Note: the PDK is modified. The flow below ran on IHP SG13G2 with a modified .lib file, in which the cells' delays, pin capacitances and power were randomly rescaled. The results are therefore not those of the original IHP SG13G2. The other PDK files (.lef, .gds, wire RC) are unchanged.

## src/rtl/dmem_access_if.sv

```systemverilog
// dmem_access_if: data-memory request/response bus between the MEM stage and memory.
interface dmem_access_if;
    logic        mem_req_o;
    logic        mem_we_o;
    logic [31:0] mem_addr_o;
    logic [31:0] mem_wdata_o;
    logic        mem_ack_i;
    logic [31:0] mem_rdata_i;
    modport master (output mem_req_o, mem_we_o, mem_addr_o, mem_wdata_o, input mem_ack_i, mem_rdata_i);
    modport slave (input mem_req_o, mem_we_o, mem_addr_o, mem_wdata_o, output mem_ack_i, mem_rdata_i);
endinterface

```

## src/rtl/dmem_access.sv

```systemverilog
// dmem_access: MEM-stage data-memory access FSM with pipeline stall and misalignment fault.
// Defining DMEM_ACCESS_TIMEOUT_EN adds an 8-bit BUSY timeout that aborts the access with err_o.
module dmem_access (
    input  logic          clk_i,
    input  logic          rst_i,
    input  logic          valid_i,
    input  logic [1:0]    MEM_i,
    input  logic [1:0]    WB_i,
    input  logic [31:0]   ALUres_i,
    input  logic [31:0]   wdata_i,
    input  logic [4:0]    RDaddr_i,
    dmem_access_if.master bus,
    output logic [1:0]    WB_o,
    output logic [31:0]   data1_o,
    output logic [31:0]   data2_o,
    output logic [4:0]    RDaddr_o,
    output logic          stall_o,
    output logic          err_o
);
    typedef enum logic {IDLE, BUSY} state_t;
    state_t state, state_n, cur;
    logic memop, aligned, start, done, timeout;
`ifdef DMEM_ACCESS_TIMEOUT_EN
    logic [7:0] cnt;
    assign timeout = cur == BUSY && !bus.mem_ack_i && cnt == 8'hff;
`else
    assign timeout = 1'b0;
`endif
    assign memop = valid_i && MEM_i != 2'b00;
    assign aligned = ALUres_i[1:0] == 2'b00;
    // while reset is asserted the outputs behave as IDLE whatever the stored state
    assign cur = rst_i ? state : IDLE;
    assign data2_o = ALUres_i;
    assign RDaddr_o = RDaddr_i;

    always_comb begin
        state_n = cur;
        start = 1'b0;
        done = 1'b0;
        WB_o = 2'b00;
        data1_o = '0;
        stall_o = 1'b0;
        err_o = 1'b0;
        if (cur == IDLE) begin
            if (!memop) WB_o = valid_i ? WB_i : 2'b00;
            else if (aligned) begin
                stall_o = 1'b1;
                start = 1'b1;
                state_n = BUSY;
            end else err_o = 1'b1;
        end else if (bus.mem_ack_i) begin
            WB_o = WB_i;
            data1_o = bus.mem_we_o ? '0 : bus.mem_rdata_i;
            done = 1'b1;
            state_n = IDLE;
        end else if (timeout) begin
            err_o = 1'b1;
            done = 1'b1;
            state_n = IDLE;
        end else stall_o = 1'b1;
    end

    always_ff @(posedge clk_i) begin
        if (!rst_i) begin
            state <= IDLE;
            bus.mem_req_o <= 1'b0;
            bus.mem_we_o <= 1'b0;
            bus.mem_addr_o <= '0;
            bus.mem_wdata_o <= '0;
        end else begin
            state <= state_n;
            if (start) begin
                bus.mem_req_o <= 1'b1;
                bus.mem_we_o <= MEM_i == 2'b01;
                bus.mem_addr_o <= ALUres_i;
                bus.mem_wdata_o <= wdata_i;
            end
            if (done) begin
                bus.mem_req_o <= 1'b0;
                bus.mem_we_o <= 1'b0;
            end
        end
    end

`ifdef DMEM_ACCESS_TIMEOUT_EN
    always_ff @(posedge clk_i) begin
        if (!rst_i || start) cnt <= '0;
        else if (cur == BUSY && !bus.mem_ack_i) cnt <= cnt + 8'd1;
    end
`endif
endmodule

```

## src/flat_wrapper.sv

```systemverilog
// flat-port wrapper written by rule: the top's interface ports become plain ports
module dmem_access_flat 
  (clk_i, rst_i, valid_i, MEM_i, WB_i, ALUres_i, wdata_i, RDaddr_i, WB_o, data1_o, data2_o, RDaddr_o, stall_o, err_o, bus_mem_req_o, bus_mem_we_o, bus_mem_addr_o, bus_mem_wdata_o, bus_mem_ack_i, bus_mem_rdata_i);
  dmem_access_if bus_i ();
  input  logic clk_i;
  input  logic rst_i;
  input  logic valid_i;
  input  logic [1:0] MEM_i;
  input  logic [1:0] WB_i;
  input  logic [31:0] ALUres_i;
  input  logic [31:0] wdata_i;
  input  logic [4:0] RDaddr_i;
  output logic [1:0] WB_o;
  output logic [31:0] data1_o;
  output logic [31:0] data2_o;
  output logic [4:0] RDaddr_o;
  output logic stall_o;
  output logic err_o;
  output wire logic [$bits(bus_i.mem_req_o)-1:0] bus_mem_req_o;
  output wire logic [$bits(bus_i.mem_we_o)-1:0] bus_mem_we_o;
  output wire logic [$bits(bus_i.mem_addr_o)-1:0] bus_mem_addr_o;
  output wire logic [$bits(bus_i.mem_wdata_o)-1:0] bus_mem_wdata_o;
  input wire logic [$bits(bus_i.mem_ack_i)-1:0] bus_mem_ack_i;
  input wire logic [$bits(bus_i.mem_rdata_i)-1:0] bus_mem_rdata_i;
  assign bus_mem_req_o = bus_i.mem_req_o;
  assign bus_mem_we_o = bus_i.mem_we_o;
  assign bus_mem_addr_o = bus_i.mem_addr_o;
  assign bus_mem_wdata_o = bus_i.mem_wdata_o;
  assign bus_i.mem_ack_i = bus_mem_ack_i;
  assign bus_i.mem_rdata_i = bus_mem_rdata_i;
  dmem_access u_core (.clk_i(clk_i), .rst_i(rst_i), .valid_i(valid_i), .MEM_i(MEM_i), .WB_i(WB_i), .ALUres_i(ALUres_i), .wdata_i(wdata_i), .RDaddr_i(RDaddr_i), .bus(bus_i), .WB_o(WB_o), .data1_o(data1_o), .data2_o(data2_o), .RDaddr_o(RDaddr_o), .stall_o(stall_o), .err_o(err_o));
endmodule
```

## config.mk

```make
export PLATFORM = ihp-sg13g2
export DESIGN_NAME = dmem_access_flat
export DESIGN_NICKNAME = d
export VERILOG_FILES = /design/src/rtl/dmem_access_if.sv /design/src/rtl/dmem_access.sv /design/src/flat_wrapper.sv
export SDC_FILE = /design/constraint.sdc
export NUM_CORES = 1
export LEC_CHECK = 0
export ABC_CLOCK_PERIOD_IN_PS = 800
export BUFFER_PORTS_ARGS = -buffer_cell sg13g2_buf_2
export CAP_MARGIN = 40
export CORE_MARGIN = 25
export CORE_UTILIZATION = 40
export DETAILED_ROUTE_END_ITERATION = 10
export GPL_TIMING_DRIVEN = 0
export HOLD_SLACK_MARGIN = 0.15
export LIB_FILES = /design/modified/sg13g2_stdcell_typ_1p20V_25C.lib
export PLACE_DENSITY = 0.78
export SLEW_MARGIN = 40
export SYNTH_ARGS = -nofsm -noshare
export SYNTH_HDL_FRONTEND = slang
export SYNTH_SLANG_ARGS = --single-unit
```

## constraint.sdc

```tcl
create_clock -name clk_i -period 0.8 [get_ports clk_i]
set_input_delay 0.16 -clock clk_i [delete_from_list [all_inputs] [get_ports clk_i]]
set_output_delay 0.16 -clock clk_i [all_outputs]
set_load 0.03 [all_outputs]
```

## ihp-sg13g2_excerpts/config.mk

```make
# From ihp-sg13g2/config.mk (excerpt)
# The design's config.mk overrides what is set with ?=.
export DONT_USE_CELLS += \
sg13g2_lgcp_1 \
sg13g2_sighold \
sg13g2_slgcp_1 \
sg13g2_dfrbp_2
export MIN_ROUTING_LAYER    ?= Metal2
export MAX_ROUTING_LAYER    ?= Metal5
```

## ihp-sg13g2_excerpts/tech.lef

```lef
# From ihp-sg13g2/lef/sg13g2_tech.lef (excerpt)
LAYER Metal1
  TYPE ROUTING ;
  DIRECTION HORIZONTAL ;
  PITCH 0.42 ;
  WIDTH 0.16 ;
END Metal1
LAYER Metal2
  TYPE ROUTING ;
  DIRECTION VERTICAL ;
  PITCH 0.48 ;
  WIDTH 0.20 ;
END Metal2
LAYER Metal3
  TYPE ROUTING ;
  DIRECTION HORIZONTAL ;
  PITCH 0.42 ;
  WIDTH 0.20 ;
END Metal3
LAYER Metal4
  TYPE ROUTING ;
  DIRECTION VERTICAL ;
  PITCH 0.48 ;
  WIDTH 0.20 ;
END Metal4
LAYER Metal5
  TYPE ROUTING ;
  DIRECTION HORIZONTAL ;
  PITCH 0.42 ;
  WIDTH 0.20 ;
END Metal5
# From ihp-sg13g2/lef/sg13g2_stdcell.lef (excerpt)
SITE CoreSite
  CLASS CORE ;
  SIZE 0.48 BY 3.78 ;
END CoreSite
```

## ihp-sg13g2_excerpts/setRC.tcl

```tcl
# From ihp-sg13g2/setRC.tcl (excerpt)
# kohm/um and pF/um, for estimates until the routed wires are extracted.
set_layer_rc -layer Metal2 -resistance 2.53519E-03 -capacitance 1.69121E-04
set_layer_rc -layer Metal3 -resistance 1.54329E-03 -capacitance 1.82832E-04
set_layer_rc -layer Metal4 -resistance 6.31424E-04 -capacitance 1.66454E-04
set_layer_rc -layer Metal5 -resistance 6.84051E-04 -capacitance 8.57431E-05
set_wire_rc -signal -resistance 2.07259E-03 -capacitance 1.73072E-04
set_wire_rc -clock -resistance 2.48603E-03 -capacitance 1.44812E-04
```

## ihp-sg13g2_excerpts/modified/cells.lib

```liberty
/* modified .lib: these are not the original PDK's values */
/* An excerpt, not the whole library; the values are the modified ones that the flow read. It holds,
   for a selection of cell families, the type with the most instances after synthesis of the first
   run. Some cells of the worst setup path after synthesis of the first run are included. Delay
   tables are given for some arcs of that path, cut to the rows and columns near its slews and
   loads. Further tables are examples, with their first few index points only. Everything else is
   left out. */
/* /design/modified/sg13g2_stdcell_typ_1p20V_25C.lib (modified) */
library (sg13g2_stdcell_typ_1p20V_25C) {
  delay_model : table_lookup;
  capacitive_load_unit (1,pf);
  leakage_power_unit : "1pW";
  time_unit : "1ns";
  voltage_unit : "1V";
  nom_voltage : 1.2;
  power_lut_template (POWER_7x7ds1) {
    variable_1 : input_transition_time;
    variable_2 : total_output_net_capacitance;
  }
  lu_table_template (TIMING_DELAY_7x7ds1) {
    variable_1 : input_net_transition;
    variable_2 : total_output_net_capacitance;
  }
  power_lut_template (passive_POWER_7x1ds1) {
    variable_1 : input_transition_time;
  }
  cell (sg13g2_a21oi_1) {
    area : 9.072;
    cell_leakage_power : 218.651;
    pin (Y) {
      direction : "output";
      function : "!((A1*A2)+B1)";
      timing () {
        related_pin : "A1";
        timing_sense : negative_unate;
        timing_type : combinational;
        cell_rise (TIMING_DELAY_7x7ds1) {
          index_1 ("0.0186, 0.0966");
          index_2 ("0.001, 0.0234, 0.039");
          values ( \
            "0.0408119, 0.155472, 0.2338", \
            "0.0632036, 0.183711, 0.262409" \
          );
        }
      }
    }
    pin (A1) {
      direction : "input";
      capacitance : 0.00358656;
    }
    pin (A2) {
      direction : "input";
      capacitance : 0.00362889;
    }
    pin (B1) {
      direction : "input";
      capacitance : 0.00342517;
    }
  }
  cell (sg13g2_and2_1) {
    area : 9.072;
    cell_leakage_power : 172.013;
    pin (X) {
      direction : "output";
      function : "(A*B)";
      timing () {
        related_pin : "A";
        timing_sense : positive_unate;
        timing_type : combinational;
        cell_rise (TIMING_DELAY_7x7ds1) {
          index_1 ("0.0186, 0.0966, 0.174");
          index_2 ("0.001, 0.0234");
          values ( \
            "0.051712, 0.105364", \
            "0.07682, 0.131231", \
            "0.0932966, 0.148352" \
          );
        }
      }
      internal_power () {
        related_pin : "B";
        rise_power (POWER_7x7ds1) {
          index_1 ("0.0186, 0.0966");
          index_2 ("0.001, 0.0234");
          values ( \
            "0.00588025, 0.00618311", \
            "0.00569473, 0.00596584" \
          );
        }
      }
    }
    pin (A) {
      direction : "input";
      capacitance : 0.00310192;
    }
    pin (B) {
      direction : "input";
      capacitance : 0.00309407;
    }
  }
  cell (sg13g2_buf_1) {
    area : 7.2576;
    cell_leakage_power : 124.658;
    pin (X) {
      direction : "output";
      function : "A";
      timing () {
        related_pin : "A";
        timing_sense : positive_unate;
        timing_type : combinational;
        cell_rise (TIMING_DELAY_7x7ds1) {
          index_1 ("0.0186, 0.0966, 0.174");
          index_2 ("0.001, 0.0234");
          values ( \
            "0.0293235, 0.0680358", \
            "0.0489548, 0.0880445", \
            "0.0612349, 0.10076" \
          );
        }
      }
    }
    pin (A) {
      direction : "input";
      capacitance : 0.00219549;
    }
  }
  cell (sg13g2_buf_8) {
    area : 23.5872;
    pin (X) {
      direction : "output";
      function : "A";
      timing () {
        related_pin : "A";
        timing_sense : positive_unate;
        timing_type : combinational;
        cell_rise (TIMING_DELAY_7x7ds1) {
          index_1 ("0.0186, 0.0966");
          index_2 ("0.001, 0.1872");
          values ( \
            "0.0329635, 0.0759395", \
            "0.0552703, 0.0989401" \
          );
        }
      }
    }
    pin (A) {
      direction : "input";
      capacitance : 0.00830881;
    }
  }
  cell (sg13g2_dfrbpq_1) {
    area : 48.9888;
    cell_leakage_power : 1015.93;
    pin (Q) {
      direction : "output";
      function : "IQ";
      timing () {
        related_pin : "CLK";
        timing_sense : non_unate;
        timing_type : rising_edge;
        cell_rise (TIMING_DELAY_7x7ds1) {
          index_1 ("0.0186, 0.0966, 0.174");
          index_2 ("0.001, 0.0234");
          values ( \
            "0.118797, 0.168383", \
            "0.147351, 0.197374", \
            "0.16686, 0.21679" \
          );
        }
      }
    }
    pin (CLK) {
      direction : "input";
      capacitance : 0.00276968;
      internal_power () {
        rise_power (passive_POWER_7x1ds1) {
          index_1 ("0.0186, 0.0966");
          values ( \
            "0.00673855, 0.0065029" \
          );
        }
      }
    }
    pin (D) {
      direction : "input";
      capacitance : 0.00141962;
    }
    pin (RESET_B) {
      direction : "input";
      capacitance : 0.00508666;
    }
    ff (IQ,IQN) {
      clear : "RESET_B'";
      clocked_on : "CLK";
      next_state : "D";
    }
  }
  cell (sg13g2_inv_1) {
    area : 5.4432;
    cell_leakage_power : 65.5233;
    pin (Y) {
      direction : "output";
      function : "!(A)";
      timing () {
        related_pin : "A";
        timing_sense : negative_unate;
        timing_type : combinational;
        cell_rise (TIMING_DELAY_7x7ds1) {
          index_1 ("0.0186, 0.0966, 0.174");
          index_2 ("0.001, 0.0234, 0.039");
          values ( \
            "0.0137783, 0.0568809, 0.0858518", \
            "0.0266884, 0.0853439, 0.115469", \
            "0.0331377, 0.10789, 0.141529" \
          );
        }
      }
    }
    pin (A) {
      direction : "input";
      capacitance : 0.00278143;
    }
  }
  cell (sg13g2_mux2_1) {
    area : 18.144;
    cell_leakage_power : 310.387;
    pin (X) {
      direction : "output";
      function : "(!S*A0)+(S*A1)";
      timing () {
        related_pin : "A0";
        timing_sense : positive_unate;
        timing_type : combinational;
        cell_rise (TIMING_DELAY_7x7ds1) {
          index_1 ("0.0186, 0.0966, 0.174");
          index_2 ("0.001, 0.0234, 0.039");
          values ( \
            "0.0668757, 0.126655, 0.16423", \
            "0.0969375, 0.156998, 0.194655", \
            "0.117394, 0.178211, 0.215989" \
          );
        }
      }
      internal_power () {
        related_pin : "S";
        rise_power (POWER_7x7ds1) {
          index_1 ("0.0186, 0.0966, 0.174");
          index_2 ("0.001, 0.0234, 0.039");
          values ( \
            "0.00744295, 0.00775504, 0.00777759", \
            "0.00736805, 0.00766432, 0.00771221", \
            "0.00734247, 0.00758068, 0.00763119" \
          );
        }
      }
    }
    pin (A0) {
      direction : "input";
      capacitance : 0.00266933;
    }
    pin (A1) {
      direction : "input";
      capacitance : 0.00276923;
    }
    pin (S) {
      direction : "input";
      capacitance : 0.0048483;
    }
  }
  cell (sg13g2_nand2_1) {
    area : 7.2576;
    pin (Y) {
      direction : "output";
      function : "!(A*B)";
      timing () {
        related_pin : "B";
        timing_sense : negative_unate;
        timing_type : combinational;
        cell_fall (TIMING_DELAY_7x7ds1) {
          index_1 ("0.0186, 0.0966, 0.174");
          index_2 ("0.001, 0.0234");
          values ( \
            "0.0255945, 0.0935678", \
            "0.0435769, 0.120494", \
            "0.053999, 0.143342" \
          );
        }
      }
    }
    pin (A) {
      direction : "input";
      capacitance : 0.0032611;
    }
    pin (B) {
      direction : "input";
      capacitance : 0.00336528;
    }
  }
  cell (sg13g2_nand4_1) {
    area : 10.8864;
    cell_leakage_power : 141.021;
    pin (Y) {
      direction : "output";
      function : "!(A*B*C*D)";
    }
    pin (A) {
      direction : "input";
      capacitance : 0.00324426;
    }
    pin (B) {
      direction : "input";
      capacitance : 0.00340168;
    }
    pin (C) {
      direction : "input";
      capacitance : 0.00342285;
    }
    pin (D) {
      direction : "input";
      capacitance : 0.00338925;
    }
  }
  cell (sg13g2_nor4_1) {
    area : 10.8864;
    cell_leakage_power : 151.638;
    pin (Y) {
      direction : "output";
      function : "!(A+B+C+D)";
      timing () {
        related_pin : "A";
        timing_sense : negative_unate;
        timing_type : combinational;
        cell_rise (TIMING_DELAY_7x7ds1) {
          index_1 ("0.0186, 0.0966, 0.174");
          index_2 ("0.001, 0.0234, 0.039");
          values ( \
            "0.0648872, 0.214257, 0.316943", \
            "0.0790502, 0.228857, 0.331803", \
            "0.0884867, 0.23967, 0.34282" \
          );
        }
      }
    }
    pin (A) {
      direction : "input";
      capacitance : 0.00385291;
    }
    pin (B) {
      direction : "input";
      capacitance : 0.00387387;
    }
    pin (C) {
      direction : "input";
      capacitance : 0.00383431;
    }
    pin (D) {
      direction : "input";
      capacitance : 0.00365404;
    }
  }
  cell (sg13g2_o21ai_1) {
    area : 9.072;
    cell_leakage_power : 231.751;
    pin (Y) {
      direction : "output";
      function : "!((A1+A2)*B1)";
      timing () {
        related_pin : "A1";
        timing_sense : negative_unate;
        timing_type : combinational;
        cell_rise (TIMING_DELAY_7x7ds1) {
          index_1 ("0.0186, 0.0966");
          index_2 ("0.001, 0.0234, 0.039");
          values ( \
            "0.0340892, 0.11405, 0.168802", \
            "0.0486276, 0.130576, 0.185473" \
          );
        }
      }
    }
    pin (A1) {
      direction : "input";
      capacitance : 0.00421444;
    }
    pin (A2) {
      direction : "input";
      capacitance : 0.00417575;
    }
    pin (B1) {
      direction : "input";
      capacitance : 0.00401204;
    }
  }
  cell (sg13g2_or2_1) {
    area : 9.072;
    cell_leakage_power : 189.577;
    pin (X) {
      direction : "output";
      function : "(A+B)";
      timing () {
        related_pin : "A";
        timing_sense : positive_unate;
        timing_type : combinational;
        cell_rise (TIMING_DELAY_7x7ds1) {
          index_1 ("0.0186, 0.0966");
          index_2 ("0.001, 0.0234, 0.039");
          values ( \
            "0.028747, 0.0623939, 0.0845447", \
            "0.0477005, 0.0816143, 0.103792" \
          );
        }
      }
    }
    pin (A) {
      direction : "input";
      capacitance : 0.00303656;
    }
    pin (B) {
      direction : "input";
      capacitance : 0.00282546;
    }
  }
  cell (sg13g2_tiehi) {
    area : 7.2576;
    cell_leakage_power : 59.8081;
    pin (L_HI) {
      direction : "output";
      function : "1";
    }
  }
}
```

The following results are with the modified .lib, not the original.
The excerpt's cells in the synthesized netlist of the first run:

Cells by type
* and2_1: number 157, area of all instances 1424.3 um2
* dfrbpq_1: number 67, area of all instances 3282.2 um2
* mux2_1: number 62, area of all instances 1124.9 um2
* buf_1: number 54, area of all instances 391.9 um2
* inv_1: number 7, area of all instances 38.1 um2
* a21oi_1: number 4, area of all instances 36.3 um2
* buf_8: number 2, area of all instances 47.2 um2
* nand4_1: number 2, area of all instances 21.8 um2
* nor4_1: number 2, area of all instances 21.8 um2
* nand2_1: number 2, area of all instances 14.5 um2
* o21ai_1: number 1, area of all instances 9.1 um2
* or2_1: number 1, area of all instances 9.1 um2
* tiehi: number 1, area of all instances 7.3 um2
* types not in the excerpt (10): number 16, area of all instances 393.7 um2
* total: number 378, area of all instances 6822.1 um2

Worst setup path after synthesis of the first run, arc by arc:

Ideal clock, no wire load.

* path kind: input-to-output
* arrival at the input port: 0.1600 ns

Arc by arc
* buf_8: arc A -> X, edge in and out rise -> rise, input transition 0.0000 ns, fanout 3, load capacitance 0.0109 pF, arc delay 0.0299 ns, arrival at the output 0.1899 ns
* buf_1: arc A -> X, edge in and out rise -> rise, input transition 0.0107 ns, fanout 10, load capacitance 0.0231 pF, arc delay 0.0655 ns, arrival at the output 0.2554 ns
* and2_1: arc A -> X, edge in and out rise -> rise, input transition 0.0605 ns, fanout 3, load capacitance 0.0111 pF, arc delay 0.0896 ns, arrival at the output 0.3451 ns
* nand2_1: arc B -> Y, edge in and out rise -> fall, input transition 0.0458 ns, fanout 2, load capacitance 0.0072 pF, arc delay 0.0517 ns, arrival at the output 0.3968 ns
* a21oi_1: arc A1 -> Y, edge in and out fall -> rise, input transition 0.0402 ns, fanout 1, load capacitance 0.0300 pF, arc delay 0.1965 ns, arrival at the output 0.5932 ns

* arrival time: 0.5932 ns
* required time: 0.6400 ns
* slack: 0.0468 ns

The following results are with the modified .lib, not the original.
==> out/metrics.yaml, run 1 <==
tns_ps: -1600
hold_violations: 0
dp_hpwl_um: 17100
grt_first_pass_wirelength_um: 32100
vias_per_cell: 4.92
grt.overflow.total: 0
ys_top_cells_by_area: "dfrbpq_1, and2_1, mux2_1"
synth_area_um2: 6820
cts.sinks: 67
rows: 34
first_iter_violations: 219
period_share: 1.10
area_growth_pct: 61.3
ys_warn_count: 1
p_int_mw: 4.10
slew_headroom: 0.953
io_pins: 248
synth_top_area_frac: 0.481
hp-class: "input pin to flop"
switching_share: 0.279
whs_ps: 153
taps: 0
dieHeight_um: 181
syn_inst: 378
grt_usage: 0.0909
cts_tree: "done"
drc_errors: 0
worstSkewPairLatency_ps: 180
setup.worst_path.end_class: "output port"
power_density_nw_per_um2: 517
clk_path_buf_depth: 2
initial_core_util: 0.408
die_area_um2: 32600
setup_violations: 42
rsz0062_at_grt: "true"
mostFrequentLayoutCell: "buf_2"
drv_cap: 0
synth_cell_type_count: 23
netlist.top_cell.by_area: "dfrbpq_1"
antenna_left: 0
dr.pass1.iters: 4
worstPathMaxFanout: 8
fp.coreArea_um2: 16700
first_global_vias: 3906
ys_seq_area_frac: 0.481
outcome: "finished, violations left"
arrival_ps: 720
tightestPinTransition_ps: 117
grt_max_degree: 17
cts-root-buf: "buf_4"
comb_power_share: 0.158
fin_ws_ps: -77.5
cellLeakagePower_nw: 536
wl_per_cell_um: 30.2
drive_above_1_share: 0.402
final.min_clock_period_ps: 878
drv_fanout: 1
p_clk_frac: 0.335
numCtsBuffers: 17
violations: "fanout limit, setup timing"
sequentialPowerShare: 0.507
crit_required_ps: 640
syn_area_per_cell_um2: 18.0
num_vias: 3738
skew_ps: 1.97
htree_levels: 4
antenna_found_initial: 0
maxSlewViolCount: 0
fp.dieW_um: 181
switchingPower_mw: 1.59
peakVddDrop_v: 0.0142
port_buffers: 241
nNetsFinal: 857
crit_path_start_kind: "flop"
insertedDiodeCount: 0
ys_ff_latch: 67
fillers: 792
path_class: "flop to output port"
fmax_mhz: 1140
clkTransAtPathRegs_ps: 20
mostFrequentLayoutCells: "buf_2, and2_1, buf_1"
wl_um: 22900
gp_congestion: 0.579
-- registers in the layout (all words and copies together), names as in the netlist --
signal and count:
u_core.bus.mem_we_o 1, u_core.bus.mem_req_o 1, u_core.bus.mem_addr_o 32, u_core.bus.mem_wdata_o 32, u_core.state 1
-- cells by family (layout without fill, tap and decap cells) --
| family | after synthesis | in the layout | share of synthesized area |
|---|---|---|---|
| AND/OR/NAND/NOR | 172 | 172 | 0.232 |
| buffers and inverters | 69 | 384 | 0.110 |
| flip-flops | 67 | 67 | 0.481 |
| multiplexers | 62 | 62 | 0.165 |
| AO/OA/AOI/OAI | 7 | 7 | 0.0106 |
| other | 1 | 67 | 0.00106 |
-- synthesized netlist by cell type --
library cell,number
nand3_1,1
or2_1,1
buf_1,54
and2_1,157
a221oi_1,1
nor2_1,1
mux2_1,62
and4_1,1
a21oi_1,4
nand2_2,1
tiehi,1
o21ai_1,1
buf_8,2
buf_16,6
inv_1,7
and3_1,2
a21o_1,1
dfrbpq_1,67
nor4_1,2
nand4_1,2
nor3_2,1
nor2_2,1
nand2_1,2
-- critical path, cell delays in order (launching register included) --
cell      delay [ps]
dfrbpq_2         140
nand2_2           50
nor3_2            50
buf_2             70
buf_2             50
buf_8             40
and2_2            90
buf_8             50
-- per-stage QoR --
step | std cells | instance area (um2) | power, mW | setup WS (ps) | utilization
after floorplan | 444 | 7300 | 3.40 | 46.8 | -
after global placement | 685 | 9490 | 3.71 | -3.12 | 0.568
after detailed placement | 706 | 9640 | 3.74 | -115 | 0.577
after CTS | 751 | 10800 | 5.74 | -69.7 | 0.647
after global routing | 759 | 11000 | 6.00 | -121 | 0.658
final | 759 | 11000 | 5.69 | -77.5 | 0.658
-- path summary, 6_finish.rpt --
kind	from	end	slack, ps	cells past startpoint
worst min-delay path	valid_i	u_core.bus.mem_we_o	150	3
worst max register to register	u_core.state	u_core.bus.mem_wdata_o[23]	-10	7
worst max-delay path	u_core.state	data1_o[30]	-80	7
worst min register to register	u_core.bus.mem_addr_o[0]	u_core.bus.mem_addr_o[0]	210	1
-- layer usage --
layer / vias to the layer above / global-route usage / routed length [um]
Metal5: - / 0 / 0
Metal2: 1747 / 0.249 / 13400
Metal4: 0 / 0.00229 / 722
Metal3: 80 / 0.126 / 8770
Metal1: 1911 / - / -
-- final cells by class --
| type | instances | area (um2) | share of cell area |
|---|---|---|---|
| Sequential cell | 67 | 3280 | 0.298 |
| Timing Repair Buffer | 285 | 3160 | 0.287 |
| Multi-Input combinational cell | 241 | 2830 | 0.257 |
| Buffer | 62 | 746 | 0.0678 |
| Tie cell | 67 | 486 | 0.0442 |
| Clock buffer | 17 | 392 | 0.0356 |
| Clock inverter | 13 | 70.8 | 0.00643 |
| Inverter | 7 | 38.1 | 0.00346 |
-- power by group through the flow --
| stage | Combinational, mW | Sequential, mW | Clock (mW) |
|---|---|---|---|
| 4_1_cts | 0.872 | 2.88 | 1.98 |
| 5_1_grt | 0.976 | 2.89 | 2.13 |
| 2_1_floorplan | 0.426 | 2.98 | 0 |
| 3_3_place_gp | 0.812 | 2.89 | 0 |
| 3_5_place_dp | 0.843 | 2.90 | 0 |
| 6_report | 0.900 | 2.88 | 1.91 |
-- what timing repair did --
item / 4_1_cts / 5_1_grt
resized for setup: 87 / 25
setup buffers: 13 / 9
endpoints found under the hold margin: 1 / 1
gates cloned: 0 / 0
pin swaps: 36 / 8
setup endpoints to repair: 83 / 85
hold buffers: 2 / 1
Power figures use the tool's default switching activity.
==> run 2: changes to the inputs <==
--- a/config.mk
+++ b/config.mk
@@ -8,13 +8,13 @@
 export ABC_CLOCK_PERIOD_IN_PS = 800
 export BUFFER_PORTS_ARGS = -buffer_cell sg13g2_buf_2
 export CAP_MARGIN = 40
-export CORE_MARGIN = 25
 export CORE_UTILIZATION = 40
 export DETAILED_ROUTE_END_ITERATION = 10
 export GPL_TIMING_DRIVEN = 0
 export HOLD_SLACK_MARGIN = 0.15
 export LIB_FILES = /design/modified/sg13g2_stdcell_typ_1p20V_25C.lib
 export PLACE_DENSITY = 0.78
+export RECOVER_POWER = 50
 export SLEW_MARGIN = 40
 export SYNTH_ARGS = -nofsm -noshare
 export SYNTH_HDL_FRONTEND = slang
The following results are with the modified .lib, not the original.
==> out/metrics.yaml, run 2 (synthesis results as in run 1) <==
drive_above_1_share: 0.323
arrival_ps: 720
die_area_um2: 27400
nNetsFinal: 868
rsz0062_at_grt: "true"
r2r-end: "u_core.bus.mem_we_o"
antenna_left: 0
grt_usage: 0.0936
fp.coreArea_um2: 16700
path_class: "flop to output port"
taps: 0
holdCritStartpoint: "wdata_i[25]"
fp.dieW_um: 166
sequentialPowerShare: 0.502
dp_cells: 706
hp-class: "input pin to flop"
crit_path_start_kind: "flop"
rr_worst_depth: 6
area_growth_pct: 64.0
tns_ps: -1770
antenna_found_initial: 0
final_area_um2: 11200
period_share: 1.10
wl_per_cell_um: 27.3
first_iter_violations: 158
p_int_mw: 4.12
num_vias: 3805
clk_path_buf_depth: 2
final_core_utilization: 0.669
p_clk_frac: 0.338
setup_violations: 62
outcome: "finished, violations left"
largestRegisters: "u_core.bus.mem_addr_o x32, u_core.bus.mem_wdata_o x32"
fin_ws_ps: -76.7
whs_ps: 173
skew_ps: 1.04
drc_errors: 0
mostFrequentLayoutCell: "buf_2"
dpl_cell_area_um2: 9640
fillers: 820
grt_first_pass_wirelength_um: 27900
fmax_mhz: 1140
peakVddDrop_v: 0.00986
switchingPower_mw: 1.63
hold_violations: 0
gp_congestion: 0.588
grt.overflow.total: 0
clkTransAtPathRegs_ps: 20
rows: 34
htree_levels: 4
power_density_nw_per_um2: 514
fin_cells: 770
io_pins: 248
setup.worst_path.end_class: "output port"
worstPathMaxFanout: 8
slew_headroom: 0.940
crit_required_ps: 640
min_to: "u_core.bus.mem_wdata_o[25]"
final.min_clock_period_ps: 877
insertedDiodeCount: 0
cts_tree: "done"
cts-root-buf: "buf_4"
drv_fanout: 1
maxSlewViolCount: 0
dp_hpwl_um: 14700
tightestPinTransition_ps: 150
cts.sinks: 67
drv_cap: 0
cellLeakagePower_nw: 518
dr.pass1.iters: 4
switching_share: 0.283
grt_max_degree: 17
numCtsBuffers: 17
dieHeight_um: 166
worstSkewPairLatency_ps: 180
vias_per_cell: 4.94
violations: "fanout limit, setup timing"
wl_um: 21000
first_global_vias: 3849
initial_core_util: 0.408
mostFrequentLayoutCells: "buf_2, and2_1, buf_1"
hold_path_depth: 3
worstReg2RegStart: "u_core.state"
comb_power_share: 0.160
r2r_slack_ps: -50
port_buffers: 241
## run 2: changes by cell type in the layout (fill, tap and decap cells not counted), sizes merged
cell / change
buf: +2
dlygate4sd3: +9
## run 2: per-layer routing
layer	routed length (um)	vias up	GRT usage	part of all wire
Metal1	-	1933	-	-
Metal2	12100	1742	0.253	0.57
Metal3	7960	130	0.134	0.38
Metal4	983	0	0.000843	0.047
Metal5	0	-	0	0
## run 2: area by class of cell
| type | count | area [um2] | area share |
|---|---|---|---|
| multi-input combinational | 241 | 2830 | 0.253 |
| timing repair buffer | 298 | 3390 | 0.303 |
| clock buffer | 17 | 392 | 0.0350 |
| inverter | 7 | 38.1 | 0.00341 |
| buffer | 60 | 699 | 0.0624 |
| clock inverter | 13 | 70.8 | 0.00632 |
| sequential | 67 | 3280 | 0.293 |
| tie | 67 | 486 | 0.0435 |
## run 2: repair_timing
item,4_1_cts,5_1_grt
resized for setup,66,67
gates cloned,0,0
pin swaps,28,17
endpoints found under the setup margin,83,84
endpoints found under the hold margin,1,8
hold buffers,3,8
setup buffers,10,16
## run 2: worst max-delay path by stage
| stage | from | to | slack (ps) | cells past startpoint |
|---|---|---|---|---|
| 2_1_floorplan | rst_i | WB_o[0] | 50 | 5 |
| 3_3_place_gp | rst_i | WB_o[1] | 1 | 6 |
| 3_5_place_dp | ALUres_i[0] | u_core.bus.mem_addr_o[10] | -110 | 7 |
| 4_1_cts | u_core.state | data1_o[8] | -30 | 5 |
| 5_1_grt | u_core.state | data1_o[10] | -120 | 6 |
| 6_report | u_core.state | data1_o[10] | -80 | 6 |
## run 2: critical path, stage by stage, from the launching register on
cell and delay [ps]:
dfrbpq_2 140, nand2_2 50, nor3_2 80, buf_2 70, buf_8 40, and2_1 100, buf_8 60
## run 2: per-stage QoR
step | worst slack (ps) | power, mW
6_report | -76.7 | 5.75
5_1_grt | -122 | 6.05
4_1_cts | -31.0 | 5.73
3_5_place_dp | -108 | 3.73
3_3_place_gp | 1.36 | 3.69
2_1_floorplan | 46.8 | 3.40
## run 2: power by group through the flow
stage	sequential (mW)	combinational, mW	clock, mW
floorplan	2.98	0.426	0
global placement	2.89	0.800	0
detailed placement	2.90	0.832	0
CTS	2.88	0.856	2.00
global route	2.89	0.998	2.16
finish	2.88	0.919	1.95
==> run 3: changes to the inputs <==
--- a/config.mk
+++ b/config.mk
@@ -13,6 +13,7 @@
 export GPL_TIMING_DRIVEN = 0
 export HOLD_SLACK_MARGIN = 0.15
 export LIB_FILES = /design/modified/sg13g2_stdcell_typ_1p20V_25C.lib
+export MAX_ROUTING_LAYER = Metal4
 export PLACE_DENSITY = 0.78
 export RECOVER_POWER = 50
 export SLEW_MARGIN = 40
The following results are with the modified .lib, not the original.
==> out/metrics.yaml, run 3 (synthesis results as in run 1) <==
peakVddDrop_v: 0.00818
rows: 34
drive_above_1_share: 0.327
holdCritStartpoint: "wdata_i[25]"
wl_per_cell_um: 27.8
min_to: "u_core.bus.mem_wdata_o[25]"
wl_metal2_um: 12200
gp_congestion: 0.738
mostFrequentLayoutCell: "buf_2"
wl_metal3_um: 8050
tightestPinTransition_ps: 134
taps: 0
first_global_vias: 3878
insertedDiodeCount: 0
cts-root-buf: "buf_4"
drc_errors: 0
htree_levels: 4
fillers: 812
path_class: "flop to output port"
route.metal4.wl_um: 1110
period_share: 1.10
first_iter_violations: 181
final_core_utilization: 0.669
fin_ws_ps: -76.2
hold_path_depth: 3
port_buffers: 241
rsz0062_at_grt: "true"
hold_violations: 0
clk_path_buf_depth: 2
worstSkewPairLatency_ps: 180
setup.worst_path.end_class: "output port"
whs_ps: 174
grt.overflow.total: 0
largestRegisters: "u_core.bus.mem_addr_o x32, u_core.bus.mem_wdata_o x32"
die_area_um2: 27400
dp_hpwl_um: 14700
total_power_mw: 5.75
area_growth_pct: 64.0
slowest_stage: "dfrbpq_2"
skew_ps: 1.92
crit_required_ps: 640
fmax_mhz: 1140
slew_headroom: 0.947
wl_um: 21300
dr.pass1.iters: 4
antenna_left: 0
nNetsFinal: 866
cellLeakagePower_nw: 521
num_vias: 3755
crit_path_max_incr_delay_ps: 140
outcome: "finished, violations left"
cts_tree: "done"
drv_fanout: 1
final.min_clock_period_ps: 876
worstPathMaxFanout: 8
crit_path_start_kind: "flop"
vias_per_cell: 4.89
antenna_found_initial: 0
initial_core_util: 0.408
grt_first_pass_wirelength_um: 28000
worstPathCellList: "nand2_2 > nor3_2 > buf_2 > buf_8 > and2_1 > buf_8"
clkTransAtPathRegs_ps: 20
power_density_nw_per_um2: 513
setup_violations: 35
numCtsBuffers: 17
tns_ps: -1660
cts.sinks: 67
hp-class: "input pin to flop"
r2r_slack_ps: -40
dieHeight_um: 166
mostFrequentLayoutCells: "buf_2, and2_1, buf_1"
r2r-end: "u_core.bus.mem_we_o"
rr_worst_depth: 6
crit_top_cell: "buf_8"
maxSlewViolCount: 0
worstReg2RegStart: "u_core.state"
fp.coreArea_um2: 16700
grt_usage: 0.130
io_pins: 248
drv_cap: 0
violations: "fanout limit, setup timing"
fp.dieW_um: 166
arrival_ps: 720
grt_max_degree: 17
run 3: cell count changes in the layout (fill, tap and decap cells not counted):
| cell | previous run | this run |
|---|---|---|
| buf_4 | 3 | 4 |
| buf_2 | 150 | 151 |
| and2_1 | 143 | 144 |
| dlygate4sd3_1 | 11 | 10 |
| and2_2 | 14 | 13 |
| buf_8 | 67 | 68 |
| buf_1 | 137 | 133 |
run 3: how the worst max path moves through the flow:
| stage | from | end | slack, ps |
|---|---|---|---|
| 2_1_floorplan | rst_i | WB_o[0] | 50 |
| 6_report | u_core.state | data1_o[10] | -80 |
| 4_1_cts | u_core.state | data1_o[8] | -30 |
| 3_3_place_gp | rst_i | WB_o[1] | 1 |
| 5_1_grt | u_core.state | data1_o[23] | -120 |
| 3_5_place_dp | ALUres_i[0] | u_core.bus.mem_addr_o[10] | -110 |
run 3: per-layer routing:
layer,vias up,share of wire,GRT usage
Metal5,-,0,-
Metal2,1695,0.57,0.252
Metal3,135,0.38,0.134
Metal1,1925,-,-
Metal4,0,0.052,0.00169
run 3: area by class of cell:
class	count	area, um2	share of cell area
multi-input cells	241	2830	0.253
clock inverters	13	70.8	0.00632
flip-flops and latches	67	3280	0.293
inverters	7	38.1	0.00341
clock buffers	17	392	0.0350
tie cells	67	486	0.0435
repair buffers	296	3390	0.303
plain buffers	60	699	0.0624
run 3: power breakdown:
part / internal [mW] / switching (mW)
combinational: 0.355 / 0.567
sequential: 2.85 / 0.0315
clock: 0.914 / 1.03
run 3: stage by stage:
step	instance area, um2	setup WS (ps)	instances
after floorplan	7300	46.8	444
after global placement	9490	1.36	685
after detailed placement	9640	-108	706
after CTS	10600	-31.0	747
after global routing	11200	-125	768
final	11200	-76.2	768
run 3: repair_timing:
| item | 4_1_cts | 5_1_grt |
|---|---|---|
| endpoints found under the setup margin | 83 | 84 |
| resized for setup | 66 | 69 |
| setup buffers | 10 | 15 |
| hold buffers | 3 | 7 |
| hold endpoints to repair | 1 | 7 |
| pin swaps | 28 | 17 |
run 3: critical path, delay by kind of cell (launching register included):
kind                   cells  cell delay (ps)
buffers and inverters      3              170
DFF                        1              140
and+or+nand+nor            3              230
